===== config.mk =====
export PLATFORM = ihp-sg13g2
export DESIGN_NAME = ibex_multdiv_iter
export DESIGN_NICKNAME = d
export VERILOG_FILES = /design/src/rtl/ibex_multdiv_iter.sv
export SDC_FILE = /design/constraint.sdc
export NUM_CORES = 1
export LEC_CHECK = 0
export ABC_AREA = 1
export BUFFER_PORTS_ARGS = -buffer_cell sg13g2_buf_2
export CAP_MARGIN = 40
export CORE_MARGIN = 20
export CORE_UTILIZATION = 58
export DETAILED_ROUTE_END_ITERATION = 7
export PLACE_DENSITY = 0.82
export SETUP_SLACK_MARGIN = 0.1
export SYNTH_ARGS = -nofsm -noshare
export SYNTH_HDL_FRONTEND = slang
export SYNTH_SLANG_ARGS = --single-unit

===== constraint.sdc =====
create_clock -name clk_i -period 2.41 [get_ports clk_i]
set_input_delay 0 -clock clk_i [delete_from_list [all_inputs] [get_ports clk_i]]
set_output_delay 0 -clock clk_i [all_outputs]
set_load 0.05 [all_outputs]

===== src/rtl/ibex_multdiv_iter.sv =====
`default_nettype none
// ============================================================================
// Module   : ibex_multdiv_iter
// Purpose  : Iterative RV32M multiply/divide unit. It borrows the ALU's 32-bit
//            adder (with carry-out) for every add/subtract it performs and
//            keeps all iteration state locally.
//            - Multiply: 33-bit signed-aware shift-and-add, LSB of b first.
//            - Divide  : restoring shift-subtract, MSB of dividend first.
// Ports    : clk_i, rst_ni          clock, asynchronous active-low reset
//            en_i                   request, held until valid_o
//            op_i                   0=MUL 1=MULH 2=DIV 3=REM
//            signed_mode_i          bit0: a signed, bit1: b signed
//            op_a_i, op_b_i         operands, sampled when leaving IDLE
//            alu_adder_ext_i        ALU extended adder result
//            alu_operand_a/b_o      ALU multdiv operands
//            alu_sel_o              ALU multdiv select
//            busy_o, valid_o        status / one-cycle result strobe
//            result_o               result, meaningful while valid_o=1
// Revision : 1.0 - initial release
// ============================================================================
module ibex_multdiv_iter #(
    parameter int unsigned MD_ITERS = 32
) (
    input  logic        clk_i,
    input  logic        rst_ni,
    input  logic        en_i,
    input  logic [1:0]  op_i,
    input  logic [1:0]  signed_mode_i,
    input  logic [31:0] op_a_i,
    input  logic [31:0] op_b_i,
    input  logic [33:0] alu_adder_ext_i,
    output logic [32:0] alu_operand_a_o,
    output logic [32:0] alu_operand_b_o,
    output logic        alu_sel_o,
    output logic        busy_o,
    output logic        valid_o,
    output logic [31:0] result_o
);

    localparam int unsigned         c_CNT_W    = $clog2(MD_ITERS);
    localparam logic [c_CNT_W-1:0]  c_CNT_LAST = c_CNT_W'(MD_ITERS - 1);
    localparam logic [c_CNT_W-1:0]  c_CNT_ONE  = c_CNT_W'(1);

    localparam logic [1:0] c_ST_IDLE   = 2'd0;
    localparam logic [1:0] c_ST_INIT   = 2'd1;
    localparam logic [1:0] c_ST_ITER   = 2'd2;
    localparam logic [1:0] c_ST_FINISH = 2'd3;

    // ------------------------------------------------------------------------
    // State
    // r_mcand : multiplicand (multiply) / divisor magnitude (divide)
    // r_shift : multiplier, becoming the low product word (multiply) /
    //           dividend, becoming the quotient (divide)
    // r_acc   : 33-bit partial product (multiply) / remainder in [31:0]
    // ------------------------------------------------------------------------
    logic [1:0]         r_state;
    logic [1:0]         r_op;
    logic [1:0]         r_smode;
    logic [c_CNT_W-1:0] r_cnt;
    logic [31:0]        r_mcand;
    logic [31:0]        r_shift;
    logic [32:0]        r_acc;
    logic               r_neg_q;
    logic               r_neg_r;
    logic               r_valid;
    logic               r_busy;
    logic               r_alu_sel;

    logic [1:0]  w_state_nxt;
    logic [31:0] w_sum;
    logic        w_carry;
    logic        w_last;
    logic        w_pp_sub;
    logic        w_pp_add;
    logic        w_mcand_msb;
    logic        w_y_msb;
    logic        w_t32;
    logic        w_c32;
    logic        w_t33;
    logic [31:0] w_rem_shift;
    logic        w_no_borrow;
    logic        w_sgn_a;
    logic        w_sgn_b;
    logic [31:0] w_fin_src;
    logic        w_fin_neg;
    logic        w_unused;

    assign w_sum    = alu_adder_ext_i[32:1];
    assign w_carry  = alu_adder_ext_i[33];
    assign w_unused = alu_adder_ext_i[0];
    assign w_last   = (r_cnt == '0);

    // ------------------------------------------------------------------------
    // Multiply step. The adder is 32 bits wide, the accumulator 33; the two
    // top bits of the 34-bit sum are rebuilt from the adder carry-out and the
    // sign bits of both addends. On the final step a set multiplier sign bit
    // weighs -2^31, so that partial product is subtracted instead of added.
    // ------------------------------------------------------------------------
    assign w_pp_sub    = w_last & r_smode[1] & r_shift[0];
    assign w_pp_add    = r_shift[0] & ~w_pp_sub;
    assign w_mcand_msb = r_smode[0] & r_mcand[31];
    assign w_y_msb     = w_pp_sub ? ~w_mcand_msb : (w_pp_add ? w_mcand_msb : 1'b0);
    assign w_t32       = r_acc[32] ^ w_y_msb ^ w_carry;
    assign w_c32       = (r_acc[32] & w_y_msb) | (r_acc[32] & w_carry) | (w_y_msb & w_carry);
    assign w_t33       = r_acc[32] ^ w_y_msb ^ w_c32;

    // ------------------------------------------------------------------------
    // Divide step. The shifted remainder is 33 bits; when its dropped top bit
    // (r_acc[31]) is set the trial value already exceeds any 32-bit divisor,
    // so the subtraction always succeeds regardless of the adder carry.
    // ------------------------------------------------------------------------
    assign w_rem_shift = {r_acc[30:0], r_shift[31]};
    assign w_no_borrow = w_carry | r_acc[31];

    assign w_sgn_a = r_smode[0] & r_mcand[31];
    assign w_sgn_b = r_smode[1] & r_shift[31];

    // MUL/DIV take their result from r_shift, MULH/REM from r_acc.
    assign w_fin_src = r_op[0] ? r_acc[31:0] : r_shift;
    assign w_fin_neg = r_op[1] & (r_op[0] ? r_neg_r : r_neg_q);

    always_comb begin
        w_state_nxt = r_state;
        case (r_state)
            c_ST_IDLE: begin
                if (en_i) begin
                    w_state_nxt = op_i[1] ? c_ST_INIT : c_ST_ITER;
                end
            end
            c_ST_INIT: begin
                if (!en_i) begin
                    w_state_nxt = c_ST_IDLE;
                end else if (r_shift == '0) begin
                    w_state_nxt = c_ST_FINISH;
                end else begin
                    w_state_nxt = c_ST_ITER;
                end
            end
            c_ST_ITER: begin
                if (!en_i) begin
                    w_state_nxt = c_ST_IDLE;
                end else if (w_last) begin
                    w_state_nxt = c_ST_FINISH;
                end
            end
            default: w_state_nxt = c_ST_IDLE;
        endcase
    end

    // ALU operands: X+Y = {X,1}+{Y,0}; X-Y = {X,1}+{~Y,1}.
    always_comb begin
        alu_operand_a_o = '0;
        alu_operand_b_o = '0;
        case (r_state)
            c_ST_ITER: begin
                if (!r_op[1]) begin
                    alu_operand_a_o = {r_acc[31:0], 1'b1};
                    if (w_pp_sub) begin
                        alu_operand_b_o = {~r_mcand, 1'b1};
                    end else if (w_pp_add) begin
                        alu_operand_b_o = {r_mcand, 1'b0};
                    end else begin
                        alu_operand_b_o = {32'b0, 1'b0};
                    end
                end else begin
                    alu_operand_a_o = {w_rem_shift, 1'b1};
                    alu_operand_b_o = {~r_mcand, 1'b1};
                end
            end
            c_ST_FINISH: begin
                // 0 - src, used only when a divide result needs negating
                alu_operand_a_o = {32'b0, 1'b1};
                alu_operand_b_o = {~w_fin_src, 1'b1};
            end
            default: ;
        endcase
    end

    assign result_o  = (r_state == c_ST_FINISH) ? (w_fin_neg ? w_sum : w_fin_src) : '0;
    assign valid_o   = r_valid;
    assign busy_o    = r_busy;
    assign alu_sel_o = r_alu_sel;

    always_ff @(posedge clk_i or negedge rst_ni) begin
        if (!rst_ni) begin
            r_state   <= c_ST_IDLE;
            r_op      <= '0;
            r_smode   <= '0;
            r_cnt     <= '0;
            r_mcand   <= '0;
            r_shift   <= '0;
            r_acc     <= '0;
            r_neg_q   <= 1'b0;
            r_neg_r   <= 1'b0;
            r_valid   <= 1'b0;
            r_busy    <= 1'b0;
            r_alu_sel <= 1'b0;
        end else begin
            r_state   <= w_state_nxt;
            r_valid   <= (w_state_nxt == c_ST_FINISH);
            r_busy    <= (w_state_nxt != c_ST_IDLE);
            r_alu_sel <= (w_state_nxt == c_ST_ITER) || (w_state_nxt == c_ST_FINISH);

            case (r_state)
                c_ST_IDLE: begin
                    if (en_i) begin
                        r_op    <= op_i;
                        r_smode <= signed_mode_i;
                        r_mcand <= op_a_i;
                        r_shift <= op_b_i;
                        r_acc   <= '0;
                        r_cnt   <= c_CNT_LAST;
                    end
                end
                c_ST_INIT: begin
                    if (r_shift == '0) begin
                        // divide by zero: quotient all-ones, remainder = dividend
                        r_shift <= '1;
                        r_acc   <= {1'b0, r_mcand};
                        r_neg_q <= 1'b0;
                        r_neg_r <= 1'b0;
                    end else begin
                        // dividend moves into the shifter, divisor into r_mcand
                        r_shift <= w_sgn_a ? (32'd0 - r_mcand) : r_mcand;
                        r_mcand <= w_sgn_b ? (32'd0 - r_shift) : r_shift;
                        r_acc   <= '0;
                        r_cnt   <= c_CNT_LAST;
                        r_neg_q <= w_sgn_a ^ w_sgn_b;
                        r_neg_r <= w_sgn_a;
                    end
                end
                c_ST_ITER: begin
                    r_cnt <= r_cnt - c_CNT_ONE;
                    if (!r_op[1]) begin
                        r_acc   <= {w_t33, w_t32, w_sum[31:1]};
                        r_shift <= {w_sum[0], r_shift[31:1]};
                    end else begin
                        r_acc   <= {1'b0, (w_no_borrow ? w_sum : w_rem_shift)};
                        r_shift <= {r_shift[30:0], w_no_borrow};
                    end
                end
                default: ;
            endcase
        end
    end

endmodule
`default_nettype wire

==> results of run 1 <==
==> timing repair <==
item | CTS | global route
endpoints found under the hold margin | 86 | 0
gates resized for setup | 2 | 16
setup endpoints to repair | 2 | 96
pin swaps | 0 | 14
hold buffers | 95 | 0
setup buffers | 0 | 34
==> flip-flops by register name (all words and copies together), names as in the netlist, 2 cells and up <==
register	flops
r_acc	33
r_mcand	32
r_shift	32
r_cnt	5
r_op	2
r_smode	2
==> layout by cell type (no fill, tap or decap) <==
master,instances
nand2_1,277
o21ai_1,222
buf_2,220
buf_1,199
a21oi_1,158
inv_1,151
nand3_1,135
dfrbpq_1,110
nor2_1,101
dlygate4sd3_1,95
a22oi_1,58
nor3_1,23
a221oi_1,23
nor2b_1,16
buf_16,16
nor2_2,11
nand2b_1,11
xnor2_1,11
and3_1,6
nand4_1,5
a21oi_2,5
nor3_2,4
a21o_1,4
nor4_1,4
mux2_1,3
nand2_2,3
buf_8,3
inv_2,2
inv_4,2
and2_1,2
nor2b_2,2
or2_1,2
buf_4,2
dfrbpq_2,2
==> worst paths after layout <==
| check | start | endpoint | slack (ns) | cells past startpoint |
|---|---|---|---|---|
| min in group asynchronous | rst_ni | r_shift[1] | 0.30 | 2 |
| worst max register to register | r_shift[1] | r_mcand[2] | -0.13 | 28 |
| max in group asynchronous | rst_ni | r_acc[30] | 1.33 | 5 |
| worst min-delay path | op_b_i[28] | r_shift[28] | 0.02 | 4 |
| worst max-delay path | r_shift[1] | r_mcand[2] | -0.13 | 28 |
| worst min register to register | r_neg_r | r_neg_r | 0.31 | 2 |
==> final cells by class <==
cell class | instances | area (um2) | area share
clock buffer | 17 | 749 | 0.0344
sequential | 112 | 5490 | 0.252
multi-input combinational | 1086 | 9630 | 0.442
inverter | 155 | 858 | 0.0394
timing repair buffer | 518 | 5070 | 0.233
==> critical path, delay by kind of cell, from the launching register on <==
family	cells	cell delay [ns]
and+or+nand+nor	3	0.25
DFF	1	0.22
buffers and inverters	22	1.58
AOI/OAI and AO/OA	3	0.35
==> power by group through the flow <==
stage | combinational, W | sequential, W | clock (W)
2_1_floorplan | 0.00158 | 0.00317 | 0
3_5_place_dp | 0.00208 | 0.00337 | 0
3_3_place_gp | 0.00203 | 0.00336 | 0
6_report | 0.00234 | 0.00338 | 0.00153
4_1_cts | 0.00221 | 0.00335 | 0.00154
5_1_grt | 0.00252 | 0.00341 | 0.00161
==> layer usage <==
layer | GRT usage | vias to the layer above
Metal1 | - | 5888
Metal2 | 0.343 | 5445
Metal3 | 0.256 | 768
Metal4 | 0.00851 | 15
Metal5 | 0.00109 | -
==> stage by stage <==
step	std cells	hold slack, ns	cell area [um2]	setup WS, ns
after global routing	1888	0.0172	21800	-0.192
after CTS	1854	0.00718	21500	0.114
after floorplan	1490	0.0970	17100	0.364
final	1888	0.0239	21800	-0.127
after global placement	1742	0.189	19200	0.254
after detailed placement	1742	0.194	19200	0.120
==> logic make-up after synthesis <==
kind of cell / Yosys count / synth area share
XOR/XNOR: 11 / 0.00933
AO/OA/AOI/OAI: 470 / 0.265
flip-flops: 112 / 0.321
AND/OR/NAND/NOR: 602 / 0.284
buffers and inverters: 292 / 0.118
multiplexers: 3 / 0.00318
==> results.md, run 1 <==
* Data arrival, critical path at 2.71 ns
* Final-report setup violation count at 1
* Total Power at 0.00725 W
* Post-synth cell types at 29
* Post-route ant nets at 0
* Gr usage total at 0.150
* Area Overhead vs Synth at 27.3%
* Cells after Synth at 1490
* Via count at 12100
* Total die area at 44800 um2
* Post-route setup TNS at -0.127 ns
* Crit Path Category: register to register
* Sequential Power Share at 0.466
* Max-slew violation count at 0
* Slew @ Worst Pin at 0.357 ns
* Dpl hpwl at 41200 um
* DR iter-0 viols at 1129
* Startpoint Class: register
* LEAKAGE at 577 nW
* Metal4 Routed Length at 4630 um
* Yosys top cell area share at 0.321
* #FFs+latches synth at 112
* Synth warnings at 1
* Pin count of the biggest net entering global routing at 17
* Total wire length at 52500 um
* Critical path peak fanout at 5
* Antenna violations before repair at 0
* Chip height at 212 um
* Fill count at 1299
* Internal power at 0.00481 W
* Root Driver: buf_8
* Max-fanout violation count at 1
* Nets@finish at 1995
* CTS sink count at 112
* Num rows at 44
* CTS Buffer Depth at 2
* Max_slew headroom at 0.858
* Top-count cell post-synth: nand2_1
* # DRC at 0
* Sw power at 0.00244 W
* Clock Power Share at 0.212
* Min-Delay Path Class: input port to register
* Worst setup margin at -0.127 ns
* Switching Share at 0.336
* RSZ-0062 raised after global routing: yes
* Port Buf Inserts at 204
* Vias per cell at 6.42
* ANT cells at 0
* CP dominant cell by count: buf_1
* Failing checks: max-fanout violations, negative setup slack
* Final hold vios at 0
* CP peak stage delay at 0.22 ns
* Status: complete, but fails checks
* CTS tree: built
* Slowest cell on crit path: dfrbpq_2
* Post-layout util at 0.765
* Die Span X at 212 um
* Tapcells at 0
* Max-cap violations at 0
* Worst vdd ir at 0.0119 V
* Crit. End Element: register
* Combinational share of power at 0.323
* Synth Net Count at 1595
* Clock Pin Slew Worst Setup and Hold Paths at 0.03 ns
* GPL Wtd Cong at 0.566
* Initial DRT Pass Iterations at 6
* Core footprint at 28500 um2
* Max Fclk at 394 MHz
* Vias in the first global route at 11400
* CP required at 2.59 ns
* Top post-synthesis cells by area: dfrbpq_1 (32%), o21ai_1 (12%), nand2_1 (12%), a21oi_1 (8.4%), nand3_1 (7.2%)
* DR top layer: Metal5
* Clock Latency Late Sink at 0.31 ns
* PwrDens at 333 nW/um2
* Top post-synthesis cells by count: nand2_1 (277), o21ai_1 (222), a21oi_1 (158), inv_1 (152), nand3_1 (135)
* H-tree depth at 4
* Metal3 Wirelength at 25000 um
* Main flop type after synthesis: dfrbpq_1
* WL Metal2 at 22700 um
* Clk_skew at 0.00739 ns
* Synth Cell Area at 17100 um2
* GRT overflow at 0
* Cell taking the most area after synthesis: dfrbpq_1
* Starting density of the core at 0.600
* Register area share after synthesis at 0.321
* Min Tclk post-route at 2.54 ns
* IO Pins at 206
* First-pass GRT wire length at 77400 um
* Mapped Avg Cell Area at 11.5 um2
* Drt wl/cell at 27.8 um
* Num CTS Buffers at 17
* Share of layout cells above drive strength 1 at 0.144
* Crit share post-route at 1.05
(Power assumes the default switching activity.)
==> run 2, diff against run 1 <==
--- a/config.mk
+++ b/config.mk
@@ -11,6 +11,7 @@
 export CORE_MARGIN = 20
 export CORE_UTILIZATION = 58
 export DETAILED_ROUTE_END_ITERATION = 7
+export HOLD_SLACK_MARGIN = 0.12
 export PLACE_DENSITY = 0.82
 export SETUP_SLACK_MARGIN = 0.1
 export SYNTH_ARGS = -nofsm -noshare
==> run 2 against run 1 <==
  * First-iteration DRC count rose by 1.9%
  * Register-to-register slack improved by 0.23 ns
  * Sequential share of layout area fell by 0.49 points
  * Cell area rose by 1.9%
  * The flow finishes with violations (max-fanout violations)
  * Combinational power rose by 2%
  * Critical path type unchanged
  * Wire length rose by 2.8%
  * Largest power group unchanged
  * Global-route usage rose by 0.41 points
  * Critical path depth fell by 1
  * Sequential power barely moved
  * Core utilization rose by 1.5 points
  * Largest cell class unchanged
  * Cell count rose by 1.5%
==> results.md, run 2 (synthesis gave the netlist of run 1 again) <==
* Status: complete, but fails checks
* Failing checks: max-fanout violations
* Area Overhead vs Synth at 29.8%
* Root Driver: buf_8
* Vias per cell at 6.47 (+0.85%)
* WL Metal2 at 23700 um (+4.1%)
* CTS tree: built
* Worst vdd ir at 0.0120 V (+0.78%)
* Max_slew headroom at 0.862 (+0.00463)
* Crit share post-route at 0.958 (-0.0943)
* Dpl hpwl at 41200 um (unchanged)
* Largest Register: r_acc
* Crit. End Element: register
* Vias in the first global route at 11600 (+1.7%)
* Min-Delay Path Class: input port to register
* Clk_skew at 0.00710 ns (-0.000285 ns)
* Crit Path Category: register to register
* GPL Wtd Cong at 0.566 (unchanged)
* CP peak stage delay at 0.21 ns (about the same)
* Min Hold Slack at 0.266 ns (+0.243 ns)
* Nets@finish at 2023 (+1.4%)
* First-pass GRT wire length at 79300 um (+2.5%)
* Final-report setup violation count at 0 (-1)
* Metal4 Routed Length at 4920 um (+6.4%)
* Max-fanout violation count at 1 (unchanged)
* Max-cap violations at 0 (unchanged)
* Number of cells on the worst reg-to-reg path at 27 (-3.6%)
* Startpoint Class: register
* LEAKAGE at 565 nW (-2.0%)
* IO Pins at 206 (unchanged)
* Via count at 12400 (+2.3%)
* Gr usage total at 0.154 (+0.00405)
* Metal3 Wirelength at 25100 um (+0.20%)
* Data arrival, critical path at 2.48 ns (-0.23 ns)
* Core footprint at 28500 um2 (unchanged)
* Tapcells at 0 (unchanged)
* Largest regs: r_acc: 33 flops, r_mcand: 32 flops, r_shift: 32 flops
* Total wire length at 54000 um (+2.8%)
* Port Buf Inserts at 204 (unchanged)
* Initial DRT Pass Iterations at 7 (+1)
* Worst setup margin at 0.101 ns (+0.227 ns)
* Critical path peak fanout at 5 (unchanged)
* Chip height at 212 um (unchanged)
* Hold Crit Depth at 3 (-1)
* CTS sink count at 112 (unchanged)
* # DRC at 0 (unchanged)
* Total die area at 44800 um2 (unchanged)
* Max reg flops at 33 (unchanged)
* Pin count of the biggest net entering global routing at 17 (unchanged)
* WP depth at 27 (-3.6%)
* Commonest non-fill, non-tap cell in the layout: nand2_1
* Antenna violations before repair at 0 (unchanged)
* Drt wl/cell at 28.2 um (+1.3%)
* Max-slew violation count at 0 (unchanged)
* Bufs and invs on worst path at 21 (-4.5%)
* Final hold vios at 0 (unchanged)
* GRT overflow at 0 (unchanged)
* PwrDens at 328 nW/um2 (-1.3%)
* Slew @ Worst Pin at 0.345 ns (-0.0116 ns)
* Clock Latency Late Sink at 0.31 ns (about the same)
* Die Span X at 212 um (unchanged)
* Crit-path leading delay family: buffers and inverters
* Min Tclk post-route at 2.31 ns (-0.227 ns)
* ANT cells at 0 (unchanged)
* CP required at 2.59 ns (about the same)
* Share of layout cells above drive strength 1 at 0.142 (-0.00211)
* Num CTS Buffers at 17 (unchanged)
* Slowest cell on crit path: dfrbpq_1
* H-tree depth at 4 (unchanged)
* CTS Buffer Depth at 2 (unchanged)
* Commonest non-fill, non-tap cells in the layout: nand2_1 (277), o21ai_1 (222), buf_2 (220)
* Starting density of the core at 0.600 (unchanged)
* CP dominant cell by count: buf_1
* Num rows at 44 (unchanged)
* DR iter-0 viols at 1151 (+1.9%)
* Place WS at 0.120 ns (unchanged)
* Clock Pin Slew Worst Setup and Hold Paths at 0.03 ns (about the same)
* Post-route ant nets at 0 (unchanged)
* Max Fclk at 433 MHz (+9.8%)
[run 2: cell count changes in the layout (fill, tap and decap cells not counted), sizes merged]
cell	before	now
dlygate4sd3	95	120
buf	440	443
[run 2: through the flow]
stage,area (um2),cells,TNS [ns],util,total power (W)
6_report,22200,1916,0,0.779,0.00729
5_1_grt,22200,1916,-0.0787,0.779,0.00757
4_1_cts,21900,1879,0,0.768,0.00713
3_5_place_dp,19200,1742,0,0.673,0.00546
3_3_place_gp,19200,1742,0,0.673,0.00539
2_1_floorplan,17100,1490,0,-,0.00475
[run 2: power breakdown]
part           total, W  switching [W]  internal (W)
sequential      0.00338       0.000365       0.00302
combinational   0.00238        0.00155      0.000826
clock           0.00153       0.000539      0.000995
total           0.00729        0.00245       0.00484
[run 2: timing repair]
item | CTS | global route
setup buffers | 0 | 37
setup endpoints to repair | 2 | 100
endpoints found under the hold margin | 115 | 0
hold buffers | 120 | 0
pin swaps | 0 | 9
resized for setup | 2 | 14
[run 2: layer usage]
| layer | GRT usage | share of wire | vias up |
|---|---|---|---|
| Metal3 | 0.257 | 0.46 | 781 |
| Metal1 | - | - | 5951 |
| Metal4 | 0.0113 | 0.091 | 44 |
| Metal5 | 0.00109 | 0.0059 | - |
| Metal2 | 0.357 | 0.44 | 5624 |
[run 2: cell type report]
class                   count  area (um2)
clock buffers              17         749
multi-input cells        1086        9630
inverters                 155         853
repair buffers            546        5490
fillers                  1246        6290
flip-flops and latches    112        5490
[run 2: worst paths after layout]
| path | startpoint | to | slack (ns) |
|---|---|---|---|
| worst max register to register | r_shift[0] | r_mcand[2] | 0.10 |
| worst max-delay path | r_shift[0] | r_mcand[2] | 0.10 |
| worst min-delay path | en_i | busy_o | 0.27 |
| max in group asynchronous | rst_ni | r_acc[25] | 1.29 |
| min in group asynchronous | rst_ni | r_shift[1] | 0.31 |
| worst min register to register | r_neg_r | r_neg_r | 0.31 |
[run 2: tightest hold or removal path, stage by stage]
cell and delay (ns):
dlygate4sd3_1 0.36, buf_2 0.10, nor2b_1 0.08
